**src/rtl/frame_pkg.sv**
```systemverilog
// -----------------------------------------------------------------------------
// frame_pkg
// Constants shared by every block that touches the circular frame BRAM:
// adc_to_frame_bram, bram_to_fft and the FFT wrapper.
// Also holds the writer's FSM state type.
// -----------------------------------------------------------------------------
package frame_pkg;

    localparam int FRAME_ADDR_W = 12;
    localparam int FRAME_DATA_W = 16;
    localparam int FRAME_LEN    = 1 << FRAME_ADDR_W;

    typedef enum logic {
        ST_FILL = 1'b0,
        ST_RUN  = 1'b1
    } frame_state_t;

endpackage

```
**src/rtl/adc_to_frame_bram_if.sv**
```systemverilog
// -----------------------------------------------------------------------------
// adc_to_frame_bram_if
// Bundles the sample input strobe and the frame-BRAM write / frame-status
// outputs of adc_to_frame_bram.
//   slave  : the frame writer (takes samples, drives BRAM port and status)
//   master : the environment (XADC side source, BRAM / reader side sink)
// Signals:
//   sample_valid, sample          raw ADC strobe and code
//   bram_we, bram_addr, bram_din  frame BRAM write port
//   head                          oldest-sample address
//   start                         one-cycle "new frame ready" pulse
//   filled                        frame has been written once since reset
// -----------------------------------------------------------------------------
interface adc_to_frame_bram_if
    import frame_pkg::*;
#(
    parameter int IN_W   = 12,
    parameter int ADDR_W = FRAME_ADDR_W,
    parameter int DATA_W = FRAME_DATA_W
);

    logic              sample_valid;
    logic [IN_W-1:0]   sample;
    logic              bram_we;
    logic [ADDR_W-1:0] bram_addr;
    logic [DATA_W-1:0] bram_din;
    logic [ADDR_W-1:0] head;
    logic              start;
    logic              filled;

    modport master (
        output sample_valid, sample,
        input  bram_we, bram_addr, bram_din, head, start, filled
    );

    modport slave (
        input  sample_valid, sample,
        output bram_we, bram_addr, bram_din, head, start, filled
    );

endinterface

```
**src/rtl/adc_to_frame_bram_accum.sv**
```systemverilog
// -----------------------------------------------------------------------------
// oversample_accum
// Power-of-two boxcar sum of raw ADC samples.
// Ports:
//   clk, rst_n    clock, async active-low reset
//   sample_valid  input strobe
//   sample        raw unsigned code (zero-extended into the sum)
//   acc_valid     combinational: this valid completes a block of 2^OSR_LOG2
//   acc_word      combinational: top DATA_W bits of the completed sum
// The completed word is presented in the same cycle as the final valid so the
// top level can register it straight onto the BRAM port one cycle later.
// -----------------------------------------------------------------------------
module oversample_accum
    import frame_pkg::*;
#(
    parameter int IN_W     = 12,
    parameter int OSR_LOG2 = 4,
    parameter int DATA_W   = FRAME_DATA_W
) (
    input  logic              clk,
    input  logic              rst_n,
    input  logic              sample_valid,
    input  logic [IN_W-1:0]   sample,
    output logic              acc_valid,
    output logic [DATA_W-1:0] acc_word
);

    localparam int ACC_W = IN_W + OSR_LOG2;

    logic [ACC_W-1:0]    acc;
    logic [ACC_W-1:0]    sum;
    logic [OSR_LOG2-1:0] cnt;

    always_comb begin
        sum       = acc + {{OSR_LOG2{1'b0}}, sample};
        acc_valid = sample_valid && (cnt == '1);
        acc_word  = sum[ACC_W-1 -: DATA_W];
    end

    // The final sample of a block is consumed into acc_word and not carried.
    always_ff @(posedge clk or negedge rst_n) begin
        if (!rst_n) begin
            acc <= '0;
            cnt <= '0;
        end else if (sample_valid) begin
            cnt <= cnt + 1'b1;
            acc <= (cnt == '1) ? '0 : sum;
        end
    end

endmodule

```
**src/rtl/adc_to_frame_bram.sv**
```systemverilog
// -----------------------------------------------------------------------------
// adc_to_frame_bram
// Oversamples raw XADC samples and writes the results into the circular frame
// BRAM, tracking the oldest-sample pointer (head) and pulsing start once per
// HOP new words after the buffer has been filled once.
// Ports:
//   clk, rst_n  clock, async active-low reset
//   bus         adc_to_frame_bram_if.slave (samples in, BRAM write + status out)
//   clip_clr    clears the sticky clip flag
//   clip        sticky ADC-rail flag
// Build option: define ADC_FRAME_CLIP_EN to build the clip detector; without
// it clip is tied low and clip_clr is ignored.
//
// state   | meaning
// --------+-------------------------------------------------------------
// ST_FILL | buffer not yet full; no start pulses
// ST_RUN  | buffer full; start every HOP written words
// -----------------------------------------------------------------------------
module adc_to_frame_bram
    import frame_pkg::*;
#(
    parameter int IN_W     = 12,
    parameter int OSR_LOG2 = 4,
    parameter int ADDR_W   = FRAME_ADDR_W,
    parameter int DATA_W   = FRAME_DATA_W,
    parameter int HOP      = 1024
) (
    input  logic                 clk,
    input  logic                 rst_n,
    adc_to_frame_bram_if.slave   bus,
    input  logic                 clip_clr,
    output logic                 clip
);

    localparam logic [ADDR_W-1:0] HOP_M1 = ADDR_W'(HOP - 1);

    logic              acc_valid;
    logic [DATA_W-1:0] acc_word;
    logic [ADDR_W-1:0] wr_ptr;
    logic [ADDR_W-1:0] hop_cnt;
    frame_state_t      state;
    frame_state_t      state_nxt;
    logic              enter_run;
    logic              hop_hit;
    logic              start_d;

    oversample_accum #(
        .IN_W     (IN_W),
        .OSR_LOG2 (OSR_LOG2),
        .DATA_W   (DATA_W)
    ) u_accum (
        .clk          (clk),
        .rst_n        (rst_n),
        .sample_valid (bus.sample_valid),
        .sample       (bus.sample),
        .acc_valid    (acc_valid),
        .acc_word     (acc_word)
    );

    // wr_ptr advances as the write retires, so it already names the next
    // word to be overwritten, which is exactly the oldest stored sample.
    assign bus.head = wr_ptr;

    always_ff @(posedge clk or negedge rst_n) begin
        if (!rst_n) begin
            state <= ST_FILL;
        end else begin
            state <= state_nxt;
        end
    end

    always_comb begin
        state_nxt = state;
        if (enter_run) begin
            state_nxt = ST_RUN;
        end
    end

    // Decisions are taken on the BRAM write cycle so start lands together
    // with the updated head, after the word is committed.
    always_comb begin
        enter_run = (state == ST_FILL) && bus.bram_we && (bus.bram_addr == '1);
        hop_hit   = (state == ST_RUN) && bus.bram_we && (hop_cnt == HOP_M1);
        start_d   = enter_run || hop_hit;
    end

    always_ff @(posedge clk or negedge rst_n) begin
        if (!rst_n) begin
            bus.bram_we   <= 1'b0;
            bus.bram_addr <= '0;
            bus.bram_din  <= '0;
            bus.start     <= 1'b0;
            bus.filled    <= 1'b0;
            wr_ptr        <= '0;
            hop_cnt       <= '0;
        end else begin
            bus.bram_we <= acc_valid;
            if (acc_valid) begin
                bus.bram_addr <= wr_ptr;
                bus.bram_din  <= acc_word;
            end
            if (bus.bram_we) begin
                wr_ptr <= wr_ptr + 1'b1;
            end
            bus.start <= start_d;
            if (enter_run) begin
                bus.filled <= 1'b1;
            end
            if (start_d) begin
                hop_cnt <= '0;
            end else if ((state == ST_RUN) && bus.bram_we) begin
                hop_cnt <= hop_cnt + 1'b1;
            end
        end
    end

`ifdef ADC_FRAME_CLIP_EN
    logic rail;

    assign rail = bus.sample_valid && ((bus.sample == '0) || (bus.sample == '1));

    // A rail hit wins over a simultaneous clear so no event is lost.
    always_ff @(posedge clk or negedge rst_n) begin
        if (!rst_n) begin
            clip <= 1'b0;
        end else if (rail) begin
            clip <= 1'b1;
        end else if (clip_clr) begin
            clip <= 1'b0;
        end
    end
`else
    logic unused_clip_clr;

    assign unused_clip_clr = clip_clr;
    assign clip            = 1'b0;
`endif

endmodule

```
**src/flat_wrapper.sv**
```systemverilog
// flat-port wrapper written by rule: the top's interface ports become plain ports
module adc_to_frame_bram_flat import frame_pkg::*;
#(
    parameter int IN_W     = 12,
    parameter int OSR_LOG2 = 4,
    parameter int ADDR_W   = FRAME_ADDR_W,
    parameter int DATA_W   = FRAME_DATA_W,
    parameter int HOP      = 1024
)
  (clk, rst_n, clip_clr, clip, bus_sample_valid, bus_sample, bus_bram_we, bus_bram_addr, bus_bram_din, bus_head, bus_start, bus_filled);
  adc_to_frame_bram_if #(.IN_W(IN_W), .ADDR_W(ADDR_W), .DATA_W(DATA_W)) bus_i ();
  input  logic clk;
  input  logic rst_n;
  input  logic clip_clr;
  output logic clip;
  input wire logic [$bits(bus_i.sample_valid)-1:0] bus_sample_valid;
  input wire logic [$bits(bus_i.sample)-1:0] bus_sample;
  output wire logic [$bits(bus_i.bram_we)-1:0] bus_bram_we;
  output wire logic [$bits(bus_i.bram_addr)-1:0] bus_bram_addr;
  output wire logic [$bits(bus_i.bram_din)-1:0] bus_bram_din;
  output wire logic [$bits(bus_i.head)-1:0] bus_head;
  output wire logic [$bits(bus_i.start)-1:0] bus_start;
  output wire logic [$bits(bus_i.filled)-1:0] bus_filled;
  assign bus_i.sample_valid = bus_sample_valid;
  assign bus_i.sample = bus_sample;
  assign bus_bram_we = bus_i.bram_we;
  assign bus_bram_addr = bus_i.bram_addr;
  assign bus_bram_din = bus_i.bram_din;
  assign bus_head = bus_i.head;
  assign bus_start = bus_i.start;
  assign bus_filled = bus_i.filled;
  adc_to_frame_bram #(.IN_W(IN_W), .OSR_LOG2(OSR_LOG2), .ADDR_W(ADDR_W), .DATA_W(DATA_W), .HOP(HOP)) u_core (.clk(clk), .rst_n(rst_n), .bus(bus_i), .clip_clr(clip_clr), .clip(clip));
endmodule
```
**config.mk**
```make
export PLATFORM = asap7
export DESIGN_NAME = adc_to_frame_bram_flat
export DESIGN_NICKNAME = d
export VERILOG_FILES = /design/src/rtl/frame_pkg.sv /design/src/rtl/adc_to_frame_bram_if.sv /design/src/rtl/adc_to_frame_bram_accum.sv /design/src/rtl/adc_to_frame_bram.sv /design/src/flat_wrapper.sv
export SDC_FILE = /design/constraint.sdc
export NUM_CORES = 1
export LEC_CHECK = 0
export BUFFER_PORTS_ARGS = -buffer_cell BUFx4_ASAP7_75t_R
export CORE_UTILIZATION = 60
export CORNER = BC
export CTS_BUF_LIST = BUFx4_ASAP7_75t_R
export CTS_CLUSTER_DIAMETER = 25
export DETAILED_ROUTE_END_ITERATION = 12
export GPL_ROUTABILITY_DRIVEN = 0
export PLACE_DENSITY_LB_ADDON = 0.15
export SYNTH_ARGS = -nofsm -noshare
export SYNTH_HDL_FRONTEND = slang
export SYNTH_HIERARCHICAL = 1
export SYNTH_MINIMUM_KEEP_SIZE = 0
export SYNTH_SLANG_ARGS = --single-unit
```
**constraint.sdc**
```tcl
# times in ps, capacitances in fF
create_clock -name clk -period 310 [get_ports clk]
set_input_delay 62 -clock clk [delete_from_list [all_inputs] [get_ports clk]]
set_output_delay 62 -clock clk [all_outputs]
set_load 1 [all_outputs]
```
==> results of run 1 <==
[metrics by stage]
step	total power, W	hold WS [ps]	utilization	setup slack [ps]	area [sq um]
after CTS	0.00170	38.8	0.728	50.4	73.4
after global routing	0.00175	37.4	0.728	42.7	73.4
after floorplan	0.00127	45.1	-	57.2	64.9
after detailed placement	0.00149	48.5	0.714	30.3	72.1
after global placement	0.00148	47.6	0.714	32.4	72.1
final	0.00169	38.8	0.728	50.0	73.4
[cell type report]
class                   count  area (sq um)
multi-input cells         258          29.2
flip-flops and latches     75          28.4
fillers                   537          27.5
repair buffers             60          6.08
tie cells                  76          3.32
inverters                  64          2.84
well taps                  74          2.16
clock buffers              11          1.12
clock inverters             4         0.248
[path summary, 6_finish.rpt]
| kind | from | endpoint | cells after the start |
|---|---|---|---|
| worst max-delay path | u_core/u_accum/acc[0] | u_core/bus.bram_din[8] | 10 |
| worst min-delay path | rst_n | u_core/bus.start | 1 |
| worst max register to register | u_core/u_accum/acc[0] | u_core/bus.bram_din[8] | 10 |
| worst min register to register | u_core/bus.head[11] | u_core/bus.head[11] | 2 |
| max in group asynchronous | rst_n | u_core/u_accum/acc[4] | 1 |
| min in group clk | bus_sample_valid | u_core/u_accum/cnt[0] | 2 |
[power by group through the flow]
stage / clock network (W) / logic (W) / registers (W)
detailed placement: 0 / 0.000878 / 0.000610
global placement: 0 / 0.000868 / 0.000609
finish: 0.000212 / 0.000877 / 0.000602
global route: 0.000226 / 0.000915 / 0.000610
CTS: 0.000214 / 0.000881 / 0.000602
floorplan: 0 / 0.000681 / 0.000592
[metal layers]
layer | global-route usage | up-vias | wire length [microns]
M1 | - | 1536 | -
M2 | 0.200 | 2243 | 389
M3 | 0.181 | 194 | 516
M4 | 0.0247 | 41 | 72
M5 | 0.0261 | 0 | 33
M6 | 0 | 0 | 0
M7 | 0 | - | 0
[worst reg2reg max path, stage by stage, from the launching register on]
cell,delay [ps]
DFFASRHQNx1,46
INVx1,12
AND2x2,19
FAx1,21
INVx1,11
MAJx2,22
OA211x2,30
OR2x2,20
AO221x1,29
XNOR2x2,24
AO21x1,13
[sequential cells by signal (all words and copies together), names as in the netlist]
name                  cells
u_core/state              1
u_core/u_accum/acc       16
u_core/bus.start          1
u_core/hop_cnt           12
u_core/bus.head          12
u_core/bus.bram_din      16
u_core/u_accum/cnt        4
u_core/bus.bram_we        1
u_core/bus.bram_addr     12
[cells in the mapped netlist (all sizes together), types with 2 or more instances]
cell | instances | area share
OR4 | 12 | 0.021
NOR2 | 25 | 0.035
XNOR2 | 27 | 0.072
OR5 | 3 | 0.0057
AND3 | 12 | 0.017
AO32 | 2 | 0.0038
NAND2 | 23 | 0.033
OR3 | 14 | 0.022
AND2 | 23 | 0.034
OAI21 | 8 | 0.015
MAJ | 4 | 0.0085
AO21 | 23 | 0.033
AO22 | 13 | 0.028
INV | 64 | 0.046
OR2 | 11 | 0.016
AO221 | 4 | 0.0099
OA211 | 9 | 0.017
AOI22 | 2 | 0.0047
XOR2 | 14 | 0.036
BUF | 14 | 0.018
TIEHI | 2 | 0.0014
NOR3 | 5 | 0.013
OA21 | 16 | 0.026
DFFASRHQN | 75 | 0.46
[logic make-up (layout without fill, tap and decap cells)]
logic type | count (synthesis) | in the layout | share of synthesized area
and+or+nand+nor | 129 | 129 | 0.198
AOI/OAI and AO/OA | 83 | 83 | 0.156
buffers and inverters | 78 | 139 | 0.0638
DFF | 75 | 75 | 0.461
xor gates and xnor gates | 41 | 41 | 0.108
adders and majority gates | 5 | 5 | 0.0118
other | 3 | 76 | 0.00213
==> results.yml, run 1 <==
clock_network:
  clk_latency_ps: 46
  cts_root_buffer: "BUFx4"
  clk_pin_slew_ps: 17
  clockBufferDepth: 2
  ctsResizeCount: 0
  cts_sinks: 75
  numCtsBuffers: 9
  postCtsSetupBuffers: 0
  holdBufCountCts: 0
  htreeDepth: 3
  cts_tree: "done"
setup_path:
  cp_common_cell: "INVx1"
  cp.required_ps: 344
  critPathCaptureType: "register"
  crit_chain: "INVx1, AND2x2, FAx1, INVx1, MAJx2, OA211x2, OR2x2, AO221x1, XNOR2x2, AO21x1"
  crit_slowest_cell: "DFFASRHQNx1"
  slowest_delay_ps: 46
  critPathLaunchType: "register"
  path_max_fanout: 3
  crit_family: "compound AO/OA/AOI/OAI gates"
  worstSetupPathType: "register to register"
  r2r_setup_slack_ps: 50
  worstPathArrival_ps: 294
  path_buf_inv: 2
die:
  rows: 37
  die-area_sq_um: 147
  die_h_microns: 12.1
  num_io_pins: 60
  die_w_microns: 12.1
  fp.coreArea_sq_um: 101
  start_util: 0.612
timing:
  maxSlewViolCount: 0
  setup_tns_ps: 0
  fmax_mhz: 3850
  slew_headroom: 0.563
  timing.final.crit_share: 0.839
  hold_viol: 0
  finalSetupViolCount: 0
  worst_clock_skew_ps: 3.51
  worst-slew-pin-transition_ps: 140
  period_needed_ps: 260
  rsz0062_at_grt: "false"
drt:
  wl_per_cell_microns: 1.63
  drtPass1Iterations: 2
  drtIter0Drc: 99
  drc: 0
  vias_per_cell: 6.45
  wirelength_microns: 1010
  vias: 4014
  postRouteAntennaNets: 0
cells_and_area:
  insertedDiodeCount: 0
  drive_above_1_share: 0.347
  area_growth_pct: 19.0
  final_net_count: 561
  instances_no_fill: 622
  final_cell_mix: "DFFASRHQNx1, TIEHIx1, BUFx4"
job:
  maxCapViolCount: 0
pwr:
  ir_worst_vdd_mv: 8.90
  seqPwrFrac: 0.356
  clockPowerShare: 0.125
  internal_power_w: 0.00110
  p_sw_w: 0.000592
  powerDensity_mw_per_mm2: 23000
  switching_share: 0.350
  pwr-share-comb: 0.519
  leakage_nw: 37.2
placement:
  dp_hpwl_microns: 756
  io_buffer_count: 57
  dp.cells: 607
global_routing:
  grt_max_degree: 76
  overflow: 0
  grt_util_all_layers: 0.0878
  grt_pass1_wl_microns: 1720
  grt_pass1_vias: 3820
worst_hold_path:
  hold_path_class: "primary input to async pin"
synthesis:
  syn_area_sq_um: 61.7
  synthDistinctLibCells: 44
  avgSynthCellArea_sq_um: 0.149
  synth_ff_type: "DFFASRHQNx1"
  synthArstFlopShare: 1.00
  ys_seq_elements: 75
  yosys_warnings: 34
  synth_cells: 414
  synth_seq_area_share: 0.461
run_status:
  status: "finished, final reports clean"
Note: power is estimated with default switching activity, not from simulation.
==> run 2: changes to the inputs <==
- CORE_UTILIZATION: 60 -> 54
- clock period: 310 -> 225 ps (I/O delays scaled with it)
==> run 2 against run 1 <==
  * The flow now finishes with violations (negative setup slack)
  * Count of clock-buffer cells in the layout stayed put
  * Sequential share of layout area is 1.2 points lower
  * Clock power is 39% higher
  * Setup slack worse by 72 ps
  * Design area is 3.3% higher
  * Worst hold slack worse by 22 ps
  * Critical path type unchanged
  * Critical endpoint unchanged
  * Largest cell class unchanged
  * Highest routed layer unchanged
==> results.yml, run 2 (synthesis gave the netlist of run 1 again) <==
run_status:
  status: "finished, violations left"
  violations: "negative setup slack"
global_routing:
  grt_util_all_layers: 0.0830
  overflow: 0
  grt_max_degree: 76
  grt_pass1_wl_microns: 1760
  grt_pass1_vias: 3944
pwr:
  leakage_nw: 39.2
  powerDensity_mw_per_mm2: 32200
  switching_share: 0.345
  p_sw_w: 0.000843
  ir_worst_vdd_mv: 11.9
  clockPowerShare: 0.121
  power_w: 0.00244
  seqPwrFrac: 0.338
  internal_power_w: 0.00160
  pwr-share-comb: 0.541
timing:
  fmax_mhz: 4040
  hold_viol: 0
  finalSetupViolCount: 15
  setup_tns_ps: -127
  maxSlewViolCount: 0
  worst-slew-pin-transition_ps: 161
  timing.final.crit_share: 1.10
  slew_headroom: 0.497
  worst_clock_skew_ps: 2.71
  period_needed_ps: 247
  fin_ws_ps: -22.4
  rsz0062_at_grt: "true"
placement:
  dp_hpwl_microns: 790
  io_buffer_count: 57
setup_path:
  cp.required_ps: 258
  worstPathArrival_ps: 280
  critPathLaunchType: "register"
  path_max_fanout: 3
  critPathCaptureType: "register"
  worstSetupPathType: "register to register"
die:
  die_h_microns: 12.7
  die-area_sq_um: 161
  rows: 39
  num_io_pins: 60
  die_w_microns: 12.7
  fp.coreArea_sq_um: 112
  start_util: 0.551
clock_network:
  clk_pin_slew_ps: 17
  htreeDepth: 3
  clk_latency_ps: 47
  cts_root_buffer: "BUFx4"
  cts_sinks: 75
  clockBufferDepth: 2
  cts_tree: "done"
  numCtsBuffers: 9
cells_and_area:
  drive_above_1_share: 0.379
  multiInputGateArea_sq_um: 29.2
  area_growth_pct: 22.8
  final_cell_mix: "DFFASRHQNx1, TIEHIx1, BUFx4"
  seqCellArea_sq_um: 28.4
  insertedDiodeCount: 0
  top_regs: "u_core/bus.bram_din (16), u_core/u_accum/acc (16)"
  final_net_count: 586
  fillers: 618
drt:
  wirelength_microns: 1050
  drtPass1Iterations: 3
  drtIter0Drc: 81
  wl_per_cell_microns: 1.62
  vias: 4094
  postRouteAntennaNets: 0
  vias_per_cell: 6.29
  drc: 0
job:
  maxCapViolCount: 0
worst_hold_path:
  hold_path_class: "primary input to async pin"
## run 2: cell count changes in the layout (fill, tap and decap cells not counted), sizes merged
cell and delta:
BUF +25
## run 2: path summary, 6_finish.rpt
kind	start	to	slack [ps]	cells after the start
min reg2reg	u_core/bus.head[11]	u_core/bus.bram_addr[11]	47	2
max in group asynchronous	rst_n	u_core/bus.head[3]	163	1
max reg2reg	u_core/u_accum/acc[0]	u_core/bus.bram_din[8]	-22	10
min	rst_n	u_core/bus.bram_din[0]	17	1
max	u_core/u_accum/acc[0]	u_core/bus.bram_din[8]	-22	10
min in group clk	bus_sample_valid	u_core/u_accum/cnt[0]	23	2
## run 2: repair_timing
| item | in CTS | in global routing |
|---|---|---|
| pin swaps | 11 | 14 |
| hold buffers | 0 | 0 |
| setup buffers | 2 | 2 |
| endpoints found under the setup margin | 11 | 16 |
| gates resized for setup | 1 | 0 |
| endpoints found under the hold margin | 0 | 0 |
## run 2: worst max-delay path, cell delays in order, from the launching register on
cell,delay [ps]
DFFASRHQNx1,45
INVx1,10
AND2x2,17
FAx1,20
INVx1,9
MAJx2,20
OA211x2,28
OR2x2,19
AO221x2,28
XNOR2x2,22
AO21x1,13
## run 2: layout make-up
type	count	share of cell area
multi-input cells	258	0.386
flip-flops and latches	75	0.375
repair buffers	85	0.110
tie cells	76	0.0438
inverters	64	0.0377
well taps	78	0.0300
clock buffers	11	0.0148
clock inverters	4	0.00327
## run 2: power by group through the flow
stage / combinational (W) / clock, W / sequential [W]
floorplan: 0.000941 / 0 / 0.000815
global placement: 0.00130 / 0 / 0.000834
detailed placement: 0.00131 / 0 / 0.000837
CTS: 0.00132 / 0.000298 / 0.000826
global route: 0.00138 / 0.000314 / 0.000837
finish: 0.00132 / 0.000295 / 0.000826
## run 2: stage by stage
step	instance area, sq um	setup WS [ps]	utilization	instances	hold WS (ps)
after floorplan	65.0	-19.1	-	487	28.1
after global placement	74.2	-30.8	0.662	633	47.6
after detailed placement	74.2	-32.7	0.662	633	47.2
after CTS	75.7	-22.7	0.676	650	22.3
after global routing	75.8	-30.5	0.677	651	21.4
final	75.8	-22.4	0.677	651	16.8
## run 2: layer usage
layer / track usage / up-vias / wire length (microns)
M1: - / 1587 / -
M2: 0.184 / 2285 / 406
M3: 0.169 / 180 / 540
M4: 0.0245 / 42 / 70
M5: 0.0297 / 0 / 33
M6: 0 / 0 / 0
M7: 0 / - / 0
